### config.mk
export PLATFORM = ihp-sg13g2
export DESIGN_NAME = accum
export DESIGN_NICKNAME = d
export VERILOG_FILES = /design/src/rtl/accum.sv
export SDC_FILE = /design/constraint.sdc
export NUM_CORES = 1
export LEC_CHECK = 0
export CORE_MARGIN = 17
export CORE_UTILIZATION = 60
export DETAILED_ROUTE_END_ITERATION = 8
export DONT_BUFFER_PORTS = 1
export PLACE_DENSITY_LB_ADDON = 0.1
export REMOVE_ABC_BUFFERS = 1
export SLEW_MARGIN = 15
export SYNTH_ARGS = -nofsm -noshare
export SYNTH_HDL_FRONTEND = slang
export SYNTH_SLANG_ARGS = --single-unit
### constraint.sdc
create_clock -name clk -period 2.38 [get_ports clk]
set_input_delay 0.476 -clock clk [delete_from_list [all_inputs] [get_ports clk]]
set_output_delay 0.476 -clock clk [all_outputs]
set_load 0.01 [all_outputs]
### src/rtl/accum.sv
// Streaming accumulator: sums a dti transaction of operands up to eot and emits one sum.
// Optional ACCUM_SATURATE_EN makes each addition saturate instead of wrapping mod 2^DOUT.
module accum #(
  parameter int DIN        = 16,
  parameter int DOUT       = 32,
  parameter bit DIN_SIGNED = 1'b0
) (
  input  logic            clk,
  input  logic            rst,
  input  logic            din_valid,
  output logic            din_ready,
  input  logic [DIN:0]    din_data,
  output logic            dout_valid,
  input  logic            dout_ready,
  output logic [DOUT-1:0] dout_data
);

  if (DOUT < DIN) begin : g_width_check
    $error("accum: DOUT must be >= DIN");
  end

  typedef enum logic {ACC, OUT} state_t;

  state_t            state_q, state_d;
  logic [DOUT-1:0]   acc_q, acc_d;
  logic              first_q, first_d;
  // Low through reset, high from the first edge after release; gates din_ready.
  logic              live_q;
  logic [DOUT-1:0]   op_ext;
  logic [DOUT-1:0]   sum;
  logic              eot;

  assign eot = din_data[DIN];

  always_comb begin
    if (DIN_SIGNED) op_ext = DOUT'($signed(din_data[DIN-1:0]));
    else            op_ext = DOUT'(din_data[DIN-1:0]);
  end

`ifdef ACCUM_SATURATE_EN
  localparam logic [DOUT-1:0] SMIN = {1'b1, {(DOUT-1){1'b0}}};
  localparam logic [DOUT-1:0] SMAX = {1'b0, {(DOUT-1){1'b1}}};
  logic [DOUT:0]   wide;
  logic [DOUT-1:0] raw;
  logic            ovf;

  always_comb begin
    wide = {1'b0, acc_q} + {1'b0, op_ext};
    raw  = wide[DOUT-1:0];
    // Signed overflow: both addends share a sign the result does not.
    ovf  = (acc_q[DOUT-1] == op_ext[DOUT-1]) && (raw[DOUT-1] != acc_q[DOUT-1]);
    if (DIN_SIGNED) sum = ovf ? (acc_q[DOUT-1] ? SMIN : SMAX) : raw;
    else            sum = wide[DOUT] ? '1 : raw;
  end
`else
  assign sum = acc_q + op_ext;
`endif

  always_comb begin
    state_d    = state_q;
    acc_d      = acc_q;
    first_d    = first_q;
    din_ready  = live_q && (state_q == ACC);
    dout_valid = (state_q == OUT);
    dout_data  = acc_q;
    case (state_q)
      ACC: begin
        if (din_valid && din_ready) begin
          acc_d   = first_q ? op_ext : sum;
          first_d = 1'b0;
          if (eot) begin
            state_d = OUT;
            first_d = 1'b1;
          end
        end
      end
      OUT: begin
        if (dout_ready) state_d = ACC;
      end
      default: state_d = ACC;
    endcase
  end

  always_ff @(posedge clk or negedge rst) begin
    if (!rst) begin
      state_q <= ACC;
      acc_q   <= '0;
      first_q <= 1'b1;
      live_q  <= 1'b0;
    end else begin
      state_q <= state_d;
      acc_q   <= acc_d;
      first_q <= first_d;
      live_q  <= 1'b1;
    end
  end

endmodule

* After elaboration in Yosys (flattened, before gate mapping) *
Cells that the tools add are included.

word-level totals
  input port bits = 21
  register bits = 35
  output and inout bits = 34

operators by class
  add/subtract/negate cells = 1
  bitwise logic cells = 1
  mux-type cells = 5
  reduce and logical (&&, ||, !) cells = 3

operators by type and width
  kind                             count
  adder 32 x 16 -> 32 bit          1
  two-way mux 32 bit               1
  two-way mux 1 bit                3
  logical AND 1 bit                2
  case mux 1 bit (2 select lines)  1
  AND reduction 2 bit              1
  NOT 1 bit                        1

* Depth between registers and ports, before layout *
Gate-level depths: netlist of run 1.

  word-level depth = 5
  mapped depth = 11

* Least setup slack after synthesis of run 1 *
No wires, ideal clock.

  kind = input to register
  start = input din_data[0]
  end = register acc_q[31], in the netlist dout_data[31]
  cell stages on the path = 10
  slack = 0.268 ns
  arrival time = 1.994 ns
  path buffers = 1
  cell sequence = nand3_1 and2_1 a221oi_1 buf_2 a221oi_1 or4_1 or4_1 a21oi_2 nand4_1 mux2_1

between the ends
  longest elaborated chain between the ends = 2

ends and longest elaborated chain
  element                  line  RTL
  start: declaration       12    input logic [DIN:0] din_data,
  adder 32 x 16 -> 32 bit  56    assign sum = acc_q + op_ext;
  two-way mux 32 bit       69    acc_d = first_q ? op_ext : sum;
  end signal: assignment   87    acc_q <= '0;
  end signal: assignment   92    acc_q <= acc_d;
  end: declaration         25    logic [DOUT-1:0] acc_q, acc_d;

No other way between the ends.
A chain may end at the register's enable or synchronous reset.

* Final worst setup path of run 1 *
  start = register acc_q[0], in the netlist dout_data[0]
  end = register acc_q[19], in the netlist dout_data[19]

between the ends
  longest elaborated chain between the ends = 2

ends and longest elaborated chain
  element                  line
  adder 32 x 16 -> 32 bit  56
  two-way mux 32 bit       69

No other way between the ends.

==> impl_metrics.json, run 1 <==
{
  "pin_count": 55,
  "maxCapViolCount": 0,
  "drv_slew": 0,
  "power_density_nw_per_um2": 456,
  "yosys.area.top_type": "dfrbpq_1",
  "cp_data_required_time_ns": 2.48,
  "nFillCells": 425,
  "io_buffers": 0,
  "first_global_vias": 2716,
  "place.gp.congestion": 0.479,
  "layout_common_cells": "o21ai_1 (40), a21oi_1 (36), nor2_1 (35), dfrbpq_1 (35), nand2_1 (32)",
  "drc": 0,
  "syn_avg_cell_area_um2": 13.2,
  "drtIter0Drc": 154,
  "dieArea_um2": 15700,
  "critPathKind": "reg -> reg",
  "fin_cells": 401,
  "insertion_delay_ns": 0.23,
  "status": "finished, final reports clean",
  "rsz0062_at_grt": "no",
  "final_util_pct": 66.2,
  "grt_pass1_wl_um": 16200,
  "die_w_um": 125,
  "yosysTopAreaCellShare_pct": 34.2,
  "period_needed_ns": 2.11,
  "synth_cell_type_count": 30,
  "grt_max_degree": 36,
  "rows": 23,
  "drt-pass1-iter-count": 4,
  "period_share_pct": 88.7,
  "wire_per_inst_um": 24.0,
  "finalInstanceArea_um2": 5220,
  "worstPathCellList": "and2_1, o21ai_1, a221oi_1, buf_1, a221oi_1, or4_1, nor4_1, o21ai_1, buf_1, or3_1, a21oi_1",
  "min_path_type": "in -> reg",
  "n_antenna_cell": 0,
  "synth_cells": 380,
  "antenna_found_initial": 0,
  "synthTopCellsByArea": "dfrbpq_1 (34%), o21ai_1 (7.2%), a21oi_1 (6.5%), nor2_1 (5.1%), a21o_1 (4.8%)",
  "seq_area_um2": 1710,
  "syn_to_final_growth_pct": 4.09,
  "timing.reg2reg.worst_path_depth": 11,
  "cp-end-kind": "register",
  "drt-total-wl_um": 9630,
  "root_buffer": "buf_4",
  "drt-metal2-wl_um": 4990,
  "layout_commonest_cell": "o21ai_1",
  "die_h_um": 125,
  "timing.final.hold_violations": 0,
  "hold_buffers": 0,
  "wl_metal3_um": 4340,
  "pre_cts_ws_ns": 0.114,
  "grt_use_total_pct": 8.90,
  "drive_above_1_share_pct": 3.49,
  "place_area_um2": 5070,
  "multi_input_area_um2": 3030,
  "ys_ff_latch": 35,
  "start_util_pct": 63.6,
  "fin_nets": 419,
  "drv_fanout": 0,
  "cts_setup_buffers": 0,
  "p_leak_nw": 186,
  "grt_overflow": 0,
  "hpwl_um": 7330,
  "h-tree-depth": 3,
  "yosysSeqAreaShare_pct": 34.2,
  "ir_worst_vdd_uv": 3890,
  "ant_nets": 0,
  "cts.clk_slew.worst_paths_ns": 0.05,
  "cp_slowest_stage_delay_ns": 0.28,
  "place_inst": 387,
  "cpMaxStageDelayCell": "or4_1",
  "via_per_inst": 6.74,
  "holdPathStages": 1,
  "cts_tree": "built",
  "cts.sinks": 35,
  "fin_worst_skew_ns": 0.00940,
  "postCtsResizedCells": 0,
  "vias": 2701,
  "tightest_slew_ns": 0.306,
  "relSlewSlack_pct": 87.8,
  "metal4WireLength_um": 300,
  "taps": 0,
  "core_um2": 7890,
  "crit_arrival_ns": 2.21,
  "fmax_mhz": 474,
  "cts_buffers": 9,
  "setup_ws_ns": 0.269,
  "total_power_mw": 2.38,
  "ys_warn_count": 1,
  "syn-cell-area_um2": 5020,
  "cp-start-kind": "register",
  "ctsLongestPathBuffers": 2,
  "finalSetupViolCount": 0,
  "path_max_fanout": 7
}
[layout make-up]
cell class	instances	area share [%]
multi-input combinational	302	58.1
sequential	35	32.8
timing repair buffer	23	3.23
inverter	26	2.71
clock buffer	9	2.50
clock inverter	5	0.521
tie	1	0.139
[sequential cells by signal, summed over array words and instances, names as in the netlist]
register and cells:
dout_valid 1, live_q 1, dout_data 32, first_q 1
[kinds of logic after synthesis]
kind of cell              Yosys count  synth area share (%)
AOI/OAI and AO/OA                 117                  24.6
xor gates and xnor gates            4                  1.16
buffers and inverters              42                  5.24
DFF                                35                  34.2
muxes                              12                  4.34
other                               1                 0.145
and+or+nand+nor                   169                  30.3
[power by group]
part           internal (mW)  switching, mW  total, mW
clock network          0.145          0.150      0.295
registers               1.02          0.194       1.21
logic                  0.364          0.512      0.875
[stage by stage]
| stage | hold slack, ns | setup TNS [ns] |
|---|---|---|
| 4_1_cts | 0.315 | 0 |
| 3_5_place_dp | 0.338 | 0 |
| 6_report | 0.324 | 0 |
| 5_1_grt | 0.300 | 0 |
| 3_3_place_gp | 0.322 | 0 |
| 2_1_floorplan | 0.317 | -0.0708 |
[Yosys cell counts]
cell,number
nand2b_1,6
inv_1,26
or4_1,3
a22oi_1,4
nor4_1,5
dfrbpq_1,35
buf_1,13
or3_1,5
nand4_1,7
and3_1,4
nor2b_1,4
a21o_1,19
nand3_1,22
nor3_1,19
or2_1,2
nor2b_2,1
mux2_1,12
a21oi_1,36
nor2_2,1
o21ai_1,40
and2_1,14
xnor2_1,4
and4_1,1
buf_2,3
tiehi,1
a21oi_2,2
nor2_1,35
nand3b_1,8
nand2_1,32
a221oi_1,16
[per-layer routing]
layer | part of all wire (%) | vias up | track usage, %
Metal3 | 45 | 56 | 14.3
Metal4 | 3.1 | 0 | 0
Metal1 | - | 1431 | -
Metal5 | 0 | - | 0
Metal2 | 52 | 1214 | 22.2
[worst max-delay path: cells and delay by family (launching register included)]
family                 cells  cell delay (ns)
AOI/OAI and AO/OA          5             0.58
buffers and inverters      2             0.32
DFF                        1             0.26
and+or+nand+nor            4             0.82
[path summary, 6_finish.rpt]
path / startpoint / endpoint / slack (ns)
worst max-delay path: dout_data[0]$_DFFE_PN0P_ / dout_data[19]$_DFFE_PN0P_ / 0.27
worst max register to register: dout_data[0]$_DFFE_PN0P_ / dout_data[19]$_DFFE_PN0P_ / 0.27
worst min register to register: first_q$_DFFE_PN1P_ / first_q$_DFFE_PN1P_ / 0.35
min in group asynchronous: rst / dout_data[12]$_DFFE_PN0P_ / 0.34
max in group asynchronous: rst / dout_data[18]$_DFFE_PN0P_ / 2.00
worst min-delay path: din_data[16] / first_q$_DFFE_PN1P_ / 0.32
(Power assumes the default switching activity.)
==> run 2, diff against run 1 <==
Settings changed: CORE_UTILIZATION 60 to 25.
==> run 2 against run 1 <==
Against the previous run:
- final area increased by 1.7%
- fmax decreased by 1.4%
- die area increased by 96%
- sequential share of layout area decreased by 0.55 points
- non-clock buffer count increased by 1
- routed wire length increased by 25%
- first-iteration DRC count decreased by 50%
- hold slack improved by 0.023 ns
- clock skew decreased by 0.0043 ns
- final cell count increased by 0.25%
- largest power group unchanged
- highest routed layer unchanged
==> impl_metrics.json, run 2 (same netlist as run 1, synthesis figures left out) <==
{
  "dieArea_um2": 30900,
  "worstPathCellList": "and3_1, o21ai_1, a21oi_1, a221oi_1, or4_1, nor4_1, o21ai_1, buf_1, or3_1, a21oi_1",
  "fin_worst_skew_ns": 0.00509,
  "largest_register_ff_count": 32,
  "place_area_um2": 5070,
  "top_layer": "Metal4",
  "wire_per_inst_um": 29.8,
  "pin_count": 55,
  "maxCapViolCount": 0,
  "fin_nets": 420,
  "place_inst": 388,
  "finalInstanceArea_um2": 5310,
  "drtIter0Drc": 77,
  "start_util_pct": 26.1,
  "period_share_pct": 89.9,
  "io_buffers": 0,
  "cpMaxStageDelayCell": "dfrbpq_1",
  "grt_use_total_pct": 5.42,
  "holdWs_ns": 0.347,
  "vias": 2720,
  "cts.clk_slew.worst_paths_ns": 0.03,
  "drive_above_1_share_pct": 3.48,
  "fin_cells": 402,
  "rsz0062_at_grt": "no",
  "drt-pass1-iter-count": 4,
  "drv_slew": 0,
  "relSlewSlack_pct": 87.4,
  "setup_ws_ns": 0.240,
  "syn_to_final_growth_pct": 5.86,
  "timing.final.hold_violations": 0,
  "period_needed_ns": 2.14,
  "drt-metal2-wl_um": 6550,
  "via_per_inst": 6.77,
  "cts_buffers": 9,
  "h-tree-depth": 3,
  "root_buffer": "buf_8",
  "die_h_um": 176,
  "finalSetupViolCount": 0,
  "critPathKind": "reg -> reg",
  "grt_overflow": 0,
  "first_global_vias": 2795,
  "grt_max_degree": 36,
  "cp_data_required_time_ns": 2.42,
  "hpwl_um": 9040,
  "tightest_slew_ns": 0.315,
  "path_max_fanout": 8,
  "cp_slowest_stage_delay_ns": 0.28,
  "nFillCells": 1358,
  "layout_common_cells": "o21ai_1 (40), a21oi_1 (36), nor2_1 (35), dfrbpq_1 (35), nand2_1 (32)",
  "min_path_type": "reg -> reg",
  "path_buf_inv": 1,
  "ctsLongestPathBuffers": 2,
  "pre_cts_ws_ns": 0.0664,
  "drv_fanout": 0,
  "n_antenna_cell": 0,
  "taps": 0,
  "cts_tree": "built",
  "rows": 36,
  "path_delay_family": "simple AND/OR/NAND/NOR gates",
  "power_density_nw_per_um2": 490,
  "place.gp.congestion": 0.467,
  "ant_nets": 0,
  "layout_commonest_cell": "o21ai_1",
  "final_util_pct": 27.7,
  "status": "finished, final reports clean",
  "p_leak_nw": 878,
  "grt_pass1_wl_um": 19000,
  "core_um2": 19200,
  "ir_worst_vdd_uv": 6340,
  "metal4WireLength_um": 61,
  "cts_setup_buffers": 0,
  "antenna_found_initial": 0,
  "cp-start-kind": "register",
  "insertion_delay_ns": 0.17,
  "crit_arrival_ns": 2.18,
  "hold_buffers": 0,
  "fmax_mhz": 467,
  "postCtsResizedCells": 0,
  "cts.sinks": 35,
  "die_w_um": 176,
  "drc": 0,
  "drt-total-wl_um": 12000,
  "cp-end-kind": "register",
  "wl_metal3_um": 5380
}
-- run 2: metrics by stage --
step / power, mW / setup TNS (ns)
after floorplan: 1.87 / -0.0708
after global placement: 2.13 / 0
after detailed placement: 2.14 / 0
after CTS: 2.64 / 0
after global routing: 2.81 / 0
final: 2.61 / 0
-- run 2: layer usage --
metal	global-route usage [%]	vias to the layer above
Metal5	0	-
Metal4	0	0
Metal3	8.63	18
Metal2	13.6	1264
Metal1	-	1438
-- run 2: power by group --
group	internal, mW	switching, mW	total, mW
registers	1.02	0.198	1.22
logic	0.370	0.533	0.904
clock network	0.284	0.199	0.484
total	1.67	0.929	2.61
-- run 2: cell type report --
class	count	area, µm²	share of cell area [%]
Sequential cell	35	1710	32.3
Inverter	26	142	2.66
Multi-Input combinational cell	302	3030	57.1
Clock inverter	5	27.2	0.512
Timing Repair Buffer	24	176	3.31
Clock buffer	9	212	4.00
Tie cell	1	7.26	0.137
-- run 2: worst register-to-register path, stage by stage (launching register included) --
cell	delay [ns]
dfrbpq_1	0.28
and3_1	0.16
o21ai_1	0.08
a21oi_1	0.26
a221oi_1	0.16
or4_1	0.28
nor4_1	0.26
o21ai_1	0.15
buf_1	0.17
or3_1	0.16
a21oi_1	0.07
-- run 2: worst paths after layout --
kind                                                 from                        end  slack, ns  cells after the start
worst max-delay path             dout_data[5]$_DFFE_PN0P_  dout_data[20]$_DFFE_PN0P_       0.24                     10
worst min-delay path            dout_data[25]$_DFFE_PN0P_  dout_data[25]$_DFFE_PN0P_       0.35                      2
worst max register to register   dout_data[5]$_DFFE_PN0P_  dout_data[20]$_DFFE_PN0P_       0.24                     10
worst min register to register  dout_data[25]$_DFFE_PN0P_  dout_data[25]$_DFFE_PN0P_       0.35                      2
max in group asynchronous                             rst  dout_data[25]$_DFFE_PN0P_       1.94                      0
min in group asynchronous                             rst   dout_data[5]$_DFFE_PN0P_       0.40                      0
